$ cat src/rtl/whack_pkg.sv
// Shared types and constants for the whack-a-mole round scheduler.
package whack_pkg;

    typedef enum logic [2:0] {
        IDLE   = 3'd0,
        GAP    = 3'd1,
        SHOW   = 3'd2,
        RESULT = 3'd3,
        DONE   = 3'd4
    } state_e;

    localparam int         DEF_GAP_CYCLES  = 200000;
    localparam int         DEF_SHOW_CYCLES = 500000;
    localparam int         DEF_ROUNDS      = 16;
    localparam logic [7:0] LFSR_MASK       = 8'hB8;

    // Galois step: shift right, fold the mask in when a one falls out.
    function automatic logic [7:0] lfsr_next(input logic [7:0] cur);
        lfsr_next = cur[0] ? ((cur >> 1) ^ LFSR_MASK) : (cur >> 1);
    endfunction

    function automatic logic [7:0] idx_to_onehot(input logic [2:0] idx);
        idx_to_onehot = 8'b0000_0001 << idx;
    endfunction

endpackage

$ cat src/rtl/mole_lfsr.sv
// Free-running 8-bit Galois LFSR; exposes its low OUT_W bits.
module mole_lfsr
    import whack_pkg::*;
#(
    parameter logic [7:0] SEED  = 8'hA5,
    parameter int         OUT_W = 8
) (
    input  logic             clk_i,
    input  logic             rst_i,
    output logic [OUT_W-1:0] lfsr_o
);

    logic [7:0] lfsr_q;
    logic [7:0] lfsr_d;

    // next-state of the shift register
    always_comb begin
        lfsr_d = lfsr_next(lfsr_q);
    end

    // state register, seeded on reset
    always_ff @(posedge clk_i) begin
        if (rst_i) begin
            lfsr_q <= SEED;
        end else begin
            lfsr_q <= lfsr_d;
        end
    end

    assign lfsr_o = lfsr_q[OUT_W-1:0];

endmodule

$ cat src/rtl/mole_round_sched.sv
// Whack-a-mole round scheduler: gap/show timing, mole pick, one verdict per round.
module mole_round_sched
    import whack_pkg::*;
#(
    parameter int         GAP_CYCLES  = DEF_GAP_CYCLES,
    parameter int         SHOW_CYCLES = DEF_SHOW_CYCLES,
    parameter int         ROUNDS      = DEF_ROUNDS,
    parameter logic [7:0] LFSR_SEED   = 8'hA5
) (
    input  logic       clk,
    input  logic       rst,
    input  logic       start,
    input  logic [7:0] btn,
    output logic [7:0] mole_onehot,
    output logic       hit_pulse,
    output logic       miss_pulse,
    output logic [4:0] round_cnt,
    output logic       busy,
    output logic       done
);

    localparam int MAX_CYC = (GAP_CYCLES > SHOW_CYCLES) ? GAP_CYCLES : SHOW_CYCLES;
    localparam int TW      = ($clog2(MAX_CYC) < 1) ? 1 : $clog2(MAX_CYC);
    localparam logic [TW-1:0] GAP_LOAD  = TW'(GAP_CYCLES - 1);
    localparam logic [TW-1:0] SHOW_LOAD = TW'(SHOW_CYCLES - 1);
    localparam logic [4:0]    LAST_RND  = 5'(ROUNDS);

    state_e        state_q, state_d;
    logic [TW-1:0] timer_q, timer_d;
    logic [4:0]    round_q, round_d;
    logic [7:0]    mole_q, mole_d;
    logic [2:0]    prev_q, prev_d;
    logic [7:0]    btn_q;
    logic          hit_q, hit_d;
    logic          miss_q, miss_d;
    logic          busy_q, busy_d;
    logic          done_q, done_d;
    logic [2:0]    lfsr_idx_s;
    logic [2:0]    pick_s;
    logic [7:0]    rise_s;

    mole_lfsr #(
        .SEED  (LFSR_SEED),
        .OUT_W (3)
    ) u_lfsr (
        .clk_i  (clk),
        .rst_i  (rst),
        .lfsr_o (lfsr_idx_s)
    );

    // next-state, timer, verdict and registered-output decode
    always_comb begin
        state_d = state_q;
        timer_d = timer_q;
        round_d = round_q;
        mole_d  = mole_q;
        prev_d  = prev_q;
        hit_d   = 1'b0;
        miss_d  = 1'b0;
        rise_s  = btn & ~btn_q;
        // Never repeat the previous mole; 3-bit add wraps 7 -> 0.
        pick_s  = (lfsr_idx_s == prev_q) ? (lfsr_idx_s + 3'd1) : lfsr_idx_s;

        case (state_q)
            IDLE: begin
                if (start) begin
                    state_d = GAP;
                    timer_d = GAP_LOAD;
                    round_d = 5'd0;
                end else begin
                    state_d = IDLE;
                end
            end
            GAP: begin
                if (timer_q == TW'(0)) begin
                    state_d = SHOW;
                    timer_d = SHOW_LOAD;
                    prev_d  = pick_s;
                    mole_d  = idx_to_onehot(pick_s);
                end else begin
                    timer_d = timer_q - TW'(1);
                end
            end
            SHOW: begin
                if ((rise_s & mole_q) != 8'd0) begin
                    hit_d   = 1'b1;
                    state_d = RESULT;
                    mole_d  = 8'd0;
                    round_d = round_q + 5'd1;
                end else if ((rise_s != 8'd0) || (timer_q == TW'(0))) begin
                    miss_d  = 1'b1;
                    state_d = RESULT;
                    mole_d  = 8'd0;
                    round_d = round_q + 5'd1;
                end else begin
                    timer_d = timer_q - TW'(1);
                end
            end
            RESULT: begin
                if (round_q == LAST_RND) begin
                    state_d = DONE;
                end else begin
                    state_d = GAP;
                    timer_d = GAP_LOAD;
                end
            end
            DONE: begin
                if (start) begin
                    state_d = GAP;
                    timer_d = GAP_LOAD;
                    round_d = 5'd0;
                end else begin
                    state_d = DONE;
                end
            end
            default: begin
                state_d = IDLE;
                mole_d  = 8'd0;
            end
        endcase

        busy_d = (state_d == GAP) || (state_d == SHOW) || (state_d == RESULT);
        done_d = (state_d == DONE);
    end

    // state, datapath and output registers
    always_ff @(posedge clk) begin
        if (rst) begin
            state_q <= IDLE;
            timer_q <= TW'(0);
            round_q <= 5'd0;
            mole_q  <= 8'd0;
            prev_q  <= 3'd0;
            btn_q   <= 8'd0;
            hit_q   <= 1'b0;
            miss_q  <= 1'b0;
            busy_q  <= 1'b0;
            done_q  <= 1'b0;
        end else begin
            state_q <= state_d;
            timer_q <= timer_d;
            round_q <= round_d;
            mole_q  <= mole_d;
            prev_q  <= prev_d;
            btn_q   <= btn;
            hit_q   <= hit_d;
            miss_q  <= miss_d;
            busy_q  <= busy_d;
            done_q  <= done_d;
        end
    end

    assign mole_onehot = mole_q;
    assign hit_pulse   = hit_q;
    assign miss_pulse  = miss_q;
    assign round_cnt   = round_q;
    assign busy        = busy_q;
    assign done        = done_q;

endmodule

$ cat config.mk
export PLATFORM = ihp-sg13g2
export DESIGN_NAME = mole_round_sched
export DESIGN_NICKNAME = d
export VERILOG_FILES = /design/src/rtl/whack_pkg.sv /design/src/rtl/mole_lfsr.sv /design/src/rtl/mole_round_sched.sv
export SDC_FILE = /design/constraint.sdc
export NUM_CORES = 1
export LEC_CHECK = 0
export ABC_AREA = 0
export BUFFER_PORTS_ARGS = -buffer_cell sg13g2_buf_4
export CORE_ASPECT_RATIO = 0.9
export CORE_UTILIZATION = 55
export CTS_CLUSTER_SIZE = 6
export DETAILED_ROUTE_END_ITERATION = 6
export GPL_TIMING_DRIVEN = 0
export HOLD_SLACK_MARGIN = 0.03
export PLACE_DENSITY = 0.77
export REMOVE_ABC_BUFFERS = 1
export SYNTH_ARGS = -nofsm -noshare
export SYNTH_HDL_FRONTEND = slang
export SYNTH_SLANG_ARGS = --single-unit
export TNS_END_PERCENT = 50
$ cat constraint.sdc
create_clock -name clk -period 4 [get_ports clk]
set_input_delay 0 -clock clk [delete_from_list [all_inputs] [get_ports clk]]
set_output_delay 0 -clock clk [all_outputs]
set_load 0.005 [all_outputs]
==> results of run 1 <==
state kept, by name, summed over array words and instances, names as in the netlist:
register and flops:
timer_q 19, btn_q 8, mole_onehot 8, u_lfsr.lfsr_q 8
round_cnt 5, prev_q 3, state_q 3, busy 1
hit_pulse 1, miss_pulse 1
power by group:
group	internal, µW	switching [µW]	total, µW
registers	799	14.8	814
logic	45.3	67.2	113
clock network	306	173	479
total	1150	255	1410
critical path, stage by stage (launching register included):
cell and delay (ns):
dfrbpq_1 0.18, nor2b_1 0.05, or4_1 0.29, o21ai_1 0.29, and3_1 0.20, buf_1 0.18
buf_1 0.21, o21ai_1 0.08, a221oi_1 0.15
worst max-delay path by stage:
stage,start,to,slack (ns),cells past startpoint
after floorplan,timer_q[0],mole_onehot[0],2.51,6
after global placement,timer_q[0],mole_onehot[3],2.24,6
after detailed placement,timer_q[0],timer_q[3],2.25,7
after CTS,timer_q[0],timer_q[3],2.24,7
after global routing,btn_q[1],timer_q[3],2.09,8
final,btn_q[1],timer_q[3],2.22,8
placed cells by master (no fill, tap or decap), types with 2 or more instances in the layout:
cell           instances
nand3_1               13
nor2_1                26
xnor2_1                7
a221oi_1               5
nand2_1               26
or2_1                  7
a21o_1                 2
nand4_1                3
tiehi                 57
nor3_2                 3
dlygate4sd3_1         10
and3_1                 4
nor4_1                 2
buf_8                 16
or4_1                  3
nand2b_1               7
buf_1                 16
nor2b_1               34
dfrbpq_1              57
o21ai_1               23
a21oi_1               30
nor4_2                 2
inv_1                 21
and4_1                 2
a22oi_1                7
mux2_1                10
and2_1                 7
buf_4                 28
nor3_1                32
synthesized netlist by cell type, drive strengths merged, types with 5 or more instances:
| master | instances |
|---|---|
| dfrbpq | 57 |
| nor2b | 34 |
| nand3 | 13 |
| xnor2 | 7 |
| a21oi | 30 |
| or2 | 7 |
| o21ai | 23 |
| a221oi | 5 |
| mux2 | 10 |
| inv | 14 |
| buf | 15 |
| nand2b | 7 |
| a22oi | 7 |
| and2 | 7 |
| nor3 | 35 |
| nor2 | 26 |
| nand2 | 26 |
stage by stage:
step	std cells	instance area, µm²	total power [µW]
floorplan	386	5820	888
global route	463	6920	1450
finish	463	6920	1410
global placement	413	6210	918
CTS	463	6920	1410
detailed placement	429	6320	924
cell families after synthesis:
group | Yosys count | synth area share (%)
AO/OA/AOI/OAI | 67 | 11.9
XOR/XNOR | 7 | 1.84
buffers and inverters | 29 | 3.39
flip-flops | 57 | 50.6
multiplexers | 10 | 3.29
other | 1 | 0.131
AND/OR/NAND/NOR | 174 | 28.9
final cells by class:
type                       count  share of cell area, %
timing repair buffer          53                   9.71
tie                           57                   5.98
inverter                      14                   1.10
clock inverter                 7                  0.551
sequential                    57                   40.4
multi-input combinational    258                   36.6
clock buffer                  17                   5.67
per-layer routing:
metal | vias to the layer above | track usage (%) | part of all wire (%)
Metal5 | - | 0 | 0
Metal1 | 1420 | - | -
Metal4 | 0 | 0 | 3.2
Metal3 | 73 | 12.5 | 43
Metal2 | 1186 | 19.7 | 54
==> qor.yml, run 1 <==
final_layout:
  multiInputGateArea_mm2: 0.00253
  final_nets: 469
  antenna_cells: 0
  fill_cells: 438
  drive_gt1_share_pct: 10.8
  register_area_mm2: 0.00279
  final_util_pct: 72.5
  syn2layout_area_growth_pct: 25.3
critical_path:
  cp_max_fo: 8
  worstSetupPathType: "reg2reg"
  cp-end-kind: "register"
  cp.arrival_ns: 1.97
  r2r_slack_ns: 2.22
  critPathLaunchType: "register"
  rr_startpoint: "btn_q[1]"
  r2r_cells: 8
  cp.required_ns: 4.18
  timing.rr.end: "timer_q[3]"
synthesis:
  synth_top_area_share_pct: 50.6
  ys.flop_type: "dfrbpq_1"
  synthTopCellsByArea: "dfrbpq_1, nor2b_1, nor3_1"
  ys_seq_area_share_pct: 50.6
  ys_seq_elements: 57
  yosysWarnings: 1
  synth.distinct_cells: 30
  avgSynthCellArea_um2: 16.0
  netlist_instances: 345
  synth_top_area_cell: "dfrbpq_1"
  synth_area_mm2: 0.00552
route:
  drtPass1Iterations: 4
  routedWlPerCell_um: 21.5
  post-route-drc-count: 0
  routedLengthmetal2_um: 5380
  vias: 2679
  wl_metal4_um: 316
  wl_metal3_um: 4270
  vias_per_cell: 5.79
  postRouteAntennaNets: 0
  wirelength_um: 9960
  drtIter0Drc: 156
floorplan:
  num_io_pins: 28
  die_w_um: 141
  dieArea_mm2: 0.0183
  start_util_pct: 57.9
  core_area_mm2: 0.00954
  nWellTaps: 0
  die_y_um: 130
  row_count: 24
min_path:
  hold_path_end: "btn_q[6]"
  hp-start: "btn[6]"
  hp-class: "in2reg"
  min_delay_path_depth: 3
sta:
  drv_slew: 0
  min_period_ns: 1.78
  max_freq_mhz: 560
  finalSetupViolations: 0
  grt_setup_unrepaired: "false"
  tightest_slew_ns: 0.408
  hold_viol: 0
  maxSlewHeadroom_pct: 83.7
  finalCritPeriodShare_pct: 44.6
  whs_ns: 0.201
  setup_tns_ns: 0
  drv_fanout: 1
  skew_ns: 0.00532
  fin_ws_ns: 2.22
outcome:
  violations: "fanout limit"
  status: "finished with violations"
global_routing:
  overflow: 0
  grt_max_degree: 17
  grt_usage_pct: 7.86
  antenna_found_initial: 0
  grt_pass1_vias: 2716
  grt_pass1_wl_um: 16100
clocking:
  postCtsResizedCells: 0
  clk_pin_slew_ns: 0.03
  htreeDepth: 4
  cts_num_sinks: 57
  root_buffer: "buf_4"
  ctsHoldBuffers: 10
  clkLatencyLatePin_ns: 0.33
  cts_tree: "built"
  postCtsSetupBuffers: 0
  cts_buffers: 17
  clockBufferDepth: 2
power:
  p_per_area_mw_per_mm2: 203
  vdd_drop_max_mv: 3.81
  leakagePower_uw: 0.205
place:
  place_congestion: 0.437
  hpwl_um: 7270
  detailedPlace.worstSlack_ns: 2.25
  port_buffers: 27
flow_run:
  maxCapViolCount: 0
No activity file was read; power rests on OpenSTA's default activity.
==> inputs of run 2 (changes only) <==
--- a/config.mk
+++ b/config.mk
@@ -5,7 +5,7 @@
 export SDC_FILE = /design/constraint.sdc
 export NUM_CORES = 1
 export LEC_CHECK = 0
-export ABC_AREA = 0
+export ABC_AREA = 1
 export BUFFER_PORTS_ARGS = -buffer_cell sg13g2_buf_4
 export CORE_ASPECT_RATIO = 0.9
 export CORE_UTILIZATION = 55
==> constraint.sdc (replaced) <==
create_clock -name clk -period 1.8 [get_ports clk]
set_input_delay 0 -clock clk [delete_from_list [all_inputs] [get_ports clk]]
set_output_delay 0 -clock clk [all_outputs]
set_load 0.005 [all_outputs]
==> run 2 against run 1 <==
- highest routed layer unchanged
- combinational power grew to 4.1 times the previous value
- the run ends with fanout limit, setup timing unresolved
- clock skew hardly changed
- register-to-register slack worse by 2.5 ns
- largest cell class unchanged
- power is 140% higher
- via count is 5.1% higher
- hold slack worse by 0.10 ns
- fmax is 13% lower
- core utilization is 6.3 points higher
- non-clock buffer count is 40 higher
- critical path depth is 9 higher
- die area is 0.97% higher
==> qor.yml, run 2 <==
outcome:
  status: "finished with violations"
  violations: "fanout limit, setup timing"
power:
  vdd_drop_max_mv: 4.23
  leakagePower_uw: 0.180
  power_uw: 3390
  p_per_area_mw_per_mm2: 449
synthesis:
  synth_simple_gate_area_share_pct: 33.2
  synth_compound_area_share_pct: 6.10
  ys_seq_elements: 57
  yosysMostFrequentCell: "nand2_1"
  synthTopCellsByArea: "dfrbpq_1, nand2_1, nor2_1"
  synth_top_area_cell: "dfrbpq_1"
  synth_top_area_share_pct: 49.9
  yosysWarnings: 1
  ys.flop_type: "dfrbpq_1"
  synth_common_cells: "nand2_1, dfrbpq_1, inv_1"
  ys_seq_area_share_pct: 49.9
  synth_area_mm2: 0.00559
  synth_mux_area_share_pct: 0
  synthXorXnorAreaFrac_pct: 4.67
  avgSynthCellArea_um2: 14.5
  netlist_instances: 385
  synth.distinct_cells: 29
  synth_comb_area_leader: "simple AND/OR/NAND/NOR gates"
clocking:
  htreeDepth: 4
  cts_buffers: 17
  clk_pin_slew_ns: 0.03
  cts_tree: "built"
  clkLatencyLatePin_ns: 0.33
  cts_num_sinks: 57
  root_buffer: "buf_4"
  clockBufferDepth: 2
critical_path:
  critPathTopFamily: "simple AND/OR/NAND/NOR gates"
  cp.required_ns: 2.00
  cp_max_fo: 8
  cp_cell_sequence: "nor2_2 -> nand4_1 -> nor3_2 -> nand4_1 -> nor3_2 -> nand4_1 -> buf_1 -> nor3_2 -> nand3_1 -> buf_1 -> nand2_2 -> nand2_2 -> buf_8 -> nand2_2 -> buf_8 -> nand2_1 -> a21oi_1"
  worstSetupPathType: "reg2reg"
  cp_num_buf_inv: 4
  cpPeakStageDelay_ns: 0.19
  cp-end-kind: "register"
  critPathLaunchType: "register"
  cp_slowest_cell: "dfrbpq_2"
  cp.arrival_ns: 2.24
sta:
  finalSetupViolations: 38
  grt_setup_unrepaired: "true"
  setup_tns_ns: -7.27
  tightest_slew_ns: 0.431
  max_freq_mhz: 490
  whs_ns: 0.101
  hold_viol: 0
  drv_slew: 0
  finalCritPeriodShare_pct: 113
  min_period_ns: 2.04
  skew_ns: 0.00574
  fin_ws_ns: -0.241
  drv_fanout: 1
  maxSlewHeadroom_pct: 82.8
route:
  postRouteAntennaNets: 0
  wl_metal4_um: 287
  drtPass1Iterations: 4
  wl_metal3_um: 4320
  vias: 2816
  drtIter0Drc: 166
  wirelength_um: 10300
  routedLengthmetal2_um: 5680
  vias_per_cell: 5.15
  routedWlPerCell_um: 18.8
  post-route-drc-count: 0
global_routing:
  grt_usage_pct: 7.97
  overflow: 0
  grt_max_degree: 17
  grt_pass1_vias: 2842
  antenna_found_initial: 0
  grt_pass1_wl_um: 16800
final_layout:
  final_nets: 553
  antenna_cells: 0
  largest_register_ffs: 19
  final_util_pct: 78.8
  syn2layout_area_growth_pct: 35.0
  regMostFlops: "timer_q"
  layout_common_cells: "nand2_1, tiehi, dfrbpq_1, buf_1, inv_1"
  final_common_cell: "nand2_1"
  drive_gt1_share_pct: 22.3
floorplan:
  start_util_pct: 58.4
  row_count: 24
  dieArea_mm2: 0.0185
  core_area_mm2: 0.00958
  nWellTaps: 0
  die_w_um: 141
  die_y_um: 131
  num_io_pins: 28
min_path:
  hp-class: "in2reg"
place:
  port_buffers: 27
  place_congestion: 0.499
  hpwl_um: 6970
flow_run:
  maxCapViolCount: 0
run 2: cell count changes in the layout (fill, tap and decap cells not counted), moves of 10 or more:
cell	before	now
nand2_2	0	24
buf_1	16	44
nand2_1	26	77
nor2_2	0	19
inv_1	21	41
nor2b_1	34	17
nand3_1	13	25
a21oi_1	30	11
a21oi_2	0	11
o21ai_1	23	11
nor3_1	32	6
mux2_1	10	0
run 2: final cells by class:
| type | count | area (µm²) |
|---|---|---|
| clock buffers | 17 | 392 |
| clock inverters | 7 | 38.1 |
| fillers | 411 | 2030 |
| inverters | 38 | 218 |
| multi-input cells | 278 | 2630 |
| flip-flops and latches | 57 | 2800 |
| tie cells | 57 | 414 |
| repair buffers | 93 | 1060 |
run 2: stage by stage:
stage               instances  setup WS (ns)  area [µm²]
finish                    547         -0.241        7550
global route              547         -0.413        7550
global placement          457         -0.959        6260
CTS                       538         -0.298        7390
floorplan                 430         -0.482        5870
detailed placement        472          -1.30        6370
run 2: tightest hold or removal path, cell delays in order:
cell      delay [ns]
buf_4           0.06
inv_1           0.04
nor2_1          0.10
a221oi_1        0.10
nand4_1         0.06
nor3_1          0.04
run 2: routing by layer:
metal | vias up | share of wire, % | track usage (%)
Metal5 | - | 0 | 0
Metal4 | 0 | 2.8 | 0
Metal3 | 62 | 42 | 12.6
Metal2 | 1233 | 55 | 20.0
Metal1 | 1521 | - | -
run 2: kinds of logic after synthesis:
family,count (synthesis)
AOI/OAI and AO/OA,36
xor gates and xnor gates,18
buffers and inverters,49
DFF,57
other,1
and+or+nand+nor,224
run 2: worst paths after layout:
path | from | endpoint | slack (ns) | cells after the start
min | btn[5] | miss_pulse | 0.10 | 6
max | timer_q[1] | timer_q[16] | -0.24 | 17
max reg2reg | timer_q[1] | timer_q[16] | -0.24 | 17
min reg2reg | u_lfsr.lfsr_q[7] | u_lfsr.lfsr_q[6] | 0.26 | 1
run 2: power breakdown:
| group | internal, µW | switching (µW) |
|---|---|---|
| clock network | 680 | 378 |
| logic | 218 | 249 |
| registers | 1820 | 43.2 |
run 2: timing repair:
item,4_1_cts,5_1_grt
hold buffers,12,0
endpoints found under the hold margin,17,0
endpoints found under the setup margin,38,38
setup buffers,35,9
pin swaps,10,11
gates resized for setup,43,27
==> inputs of run 3 (changes only) <==
--- a/config.mk
+++ b/config.mk
@@ -7,13 +7,15 @@
 export LEC_CHECK = 0
 export ABC_AREA = 1
 export BUFFER_PORTS_ARGS = -buffer_cell sg13g2_buf_4
+export CELL_PAD_IN_SITES_DETAIL_PLACEMENT = 1
+export CELL_PAD_IN_SITES_GLOBAL_PLACEMENT = 2
 export CORE_ASPECT_RATIO = 0.9
-export CORE_UTILIZATION = 55
+export CORE_UTILIZATION = 38
 export CTS_CLUSTER_SIZE = 6
 export DETAILED_ROUTE_END_ITERATION = 6
 export GPL_TIMING_DRIVEN = 0
 export HOLD_SLACK_MARGIN = 0.03
-export PLACE_DENSITY = 0.77
+export PLACE_DENSITY_LB_ADDON = 0.1
 export REMOVE_ABC_BUFFERS = 1
 export SYNTH_ARGS = -nofsm -noshare
 export SYNTH_HDL_FRONTEND = slang
==> run 3 against run 2 <==
- the flow still finishes with violations (fanout limit, setup timing)
- design area up 2.9%
- clock skew increased by 0.0030 ns
- combinational power grew 9.2%
- clock-buffer cell count stayed put
- sequential share of layout area decreased by 1.0 points
- non-clock buffer count increased by 25
- clock power barely moved
- wire length grew 13%
- power rose by 1.6%
- first-iteration DRC count is 34% lower
- hold slack gained 0.011 ns
- critical path depth is the same
- critical endpoint is now mole_onehot[2]
- largest cell class unchanged
==> qor.yml, run 3 (synthesis results as in run 2) <==
power:
  vdd_drop_max_mv: 7.30
  power_uw: 3440
  p_per_area_mw_per_mm2: 443
  leakagePower_uw: 0.402
min_path:
  min_delay_path_depth: 4
  hold_path_end: "timer_q[18]"
  hp-start: "rst"
  hp-class: "in2reg"
critical_path:
  r2r_slack_ns: -0.36
  cpPeakStageDelay_ns: 0.19
  critPathLaunchType: "register"
  timing.rr.end: "mole_onehot[2]"
  cp_cell_sequence: "nor2_2 -> nand4_1 -> buf_2 -> nor3_2 -> nand4_1 -> nor3_2 -> buf_1 -> nand4_1 -> buf_2 -> nor3_2 -> nand3_1 -> buf_2 -> a21oi_2 -> buf_8 -> and2_2 -> nor2_1 -> nor2_2"
  cp.arrival_ns: 2.37
  cp.required_ns: 2.01
  cp_slowest_cell: "dfrbpq_2"
  worstSetupPathType: "reg2reg"
  r2r_cells: 17
  cp_max_fo: 8
  cp-end-kind: "register"
  rr_startpoint: "timer_q[1]"
flow_run:
  maxCapViolCount: 0
sta:
  grt_setup_unrepaired: "true"
  hold_viol: 0
  min_period_ns: 2.16
  drv_fanout: 1
  drv_slew: 0
  skew_ns: 0.00874
  maxSlewHeadroom_pct: 80.2
  finalSetupViolations: 38
  tightest_slew_ns: 0.496
  max_freq_mhz: 464
  fin_ws_ns: -0.355
  finalCritPeriodShare_pct: 120
final_layout:
  final_common_cell: "nand2_1"
  layout_common_cells: "nand2_1, buf_1, tiehi, dfrbpq_1, inv_1"
  drive_gt1_share_pct: 22.2
  syn2layout_area_growth_pct: 38.9
  final_cells: 572
  antenna_cells: 0
  regMostFlops: "timer_q"
  final_cell_area_mm2: 0.00777
  largest_register_ffs: 19
  final_nets: 578
global_routing:
  grt_pass1_wl_um: 19500
  antenna_found_initial: 0
  use_metal3_pct: 11.3
  top_usage_layer: "Metal2"
  grt_max_degree: 17
  grt_usage_pct: 7.11
  overflow: 0
  grtUsagemetal4_pct: 0
  grt_pass1_vias: 3184
  grtUsagemetal2_pct: 17.9
route:
  wl_metal3_um: 5030
  routedLengthmetal2_um: 6400
  wl_metal4_um: 148
  drtIter0Drc: 110
  drtPass1Iterations: 4
  wirelength_um: 11600
  vias_per_cell: 4.91
  post-route-drc-count: 0
  vias: 2807
  routedWlPerCell_um: 20.3
  postRouteAntennaNets: 0
place:
  post_dp_cell_area_mm2: 0.00638
  dp.cells: 473
  port_buffers: 27
  detailedPlace.worstSlack_ns: -1.37
  place_congestion: 0.483
  hpwl_um: 7670
floorplan:
  start_util_pct: 38.8
  nWellTaps: 0
  row_count: 30
  core_area_mm2: 0.0144
  num_io_pins: 28
  die_w_um: 163
  dieArea_mm2: 0.0244
  die_y_um: 150
clocking:
  htreeDepth: 4
  cts_buffers: 17
  cts_tree: "built"
  clkLatencyLatePin_ns: 0.33
  root_buffer: "buf_4"
  clk_pin_slew_ns: 0.03
  clockBufferDepth: 2
  cts_num_sinks: 57
outcome:
  violations: "fanout limit, setup timing"
  status: "finished with violations"
run 3: cell count changes in the layout (fill, tap and decap cells not counted), moves of 2 or more:
cell | before | now
buf_4 | 28 | 30
buf_2 | 6 | 9
nor2_2 | 19 | 14
nor2_1 | 26 | 31
dlygate4sd3_1 | 12 | 9
buf_8 | 20 | 23
buf_1 | 44 | 64
run 3: report_power, final:
part	internal, µW	switching (µW)
combinational	245	265
clock	679	388
sequential	1820	43.1
total	2750	696
run 3: worst max path at each step:
stage,endpoint,start
detailed placement,timer_q[11],timer_q[0]
global placement,timer_q[3],timer_q[0]
global route,timer_q[10],timer_q[2]
finish,mole_onehot[2],timer_q[1]
floorplan,mole_onehot[0],timer_q[0]
CTS,mole_onehot[4],timer_q[1]
run 3: metrics by stage:
stage          hold WS [ns]  TNS, ns  utilization [%]
6_report              0.112   -11.64             53.8
4_1_cts              0.0913   -10.82             52.9
3_3_place_gp          0.157   -38.96             43.4
3_5_place_dp          0.160   -43.66             44.2
5_1_grt               0.114   -17.51             53.8
2_1_floorplan        0.0527   -16.53                -
run 3: layout make-up:
type | instances | area, µm²
clock buffers | 17 | 392
inverters | 38 | 221
fillers | 1041 | 6660
clock inverters | 7 | 38.1
multi-input cells | 278 | 2620
repair buffers | 118 | 1280
flip-flops and latches | 57 | 2800
tie cells | 57 | 414
run 3: routing by layer:
metal,up-vias,part of all wire [%]
Metal1,1575,-
Metal2,1200,55
Metal3,30,43
Metal4,2,1.3
Metal5,-,0.052
run 3: critical path, delay by kind of cell (launching register included):
family          cells  cell delay (ns)
simple gates       11             1.19
buf+inv             5             0.57
flops               1             0.19
compound gates      1             0.09
run 3: what timing repair did:
action                                 4_1_cts  5_1_grt
setup buffers                               80       14
hold buffers                                 9        0
gates resized for setup                     47       29
setup endpoints to repair                   38       38
pin swaps                                   14       14
endpoints found under the hold margin       10        0
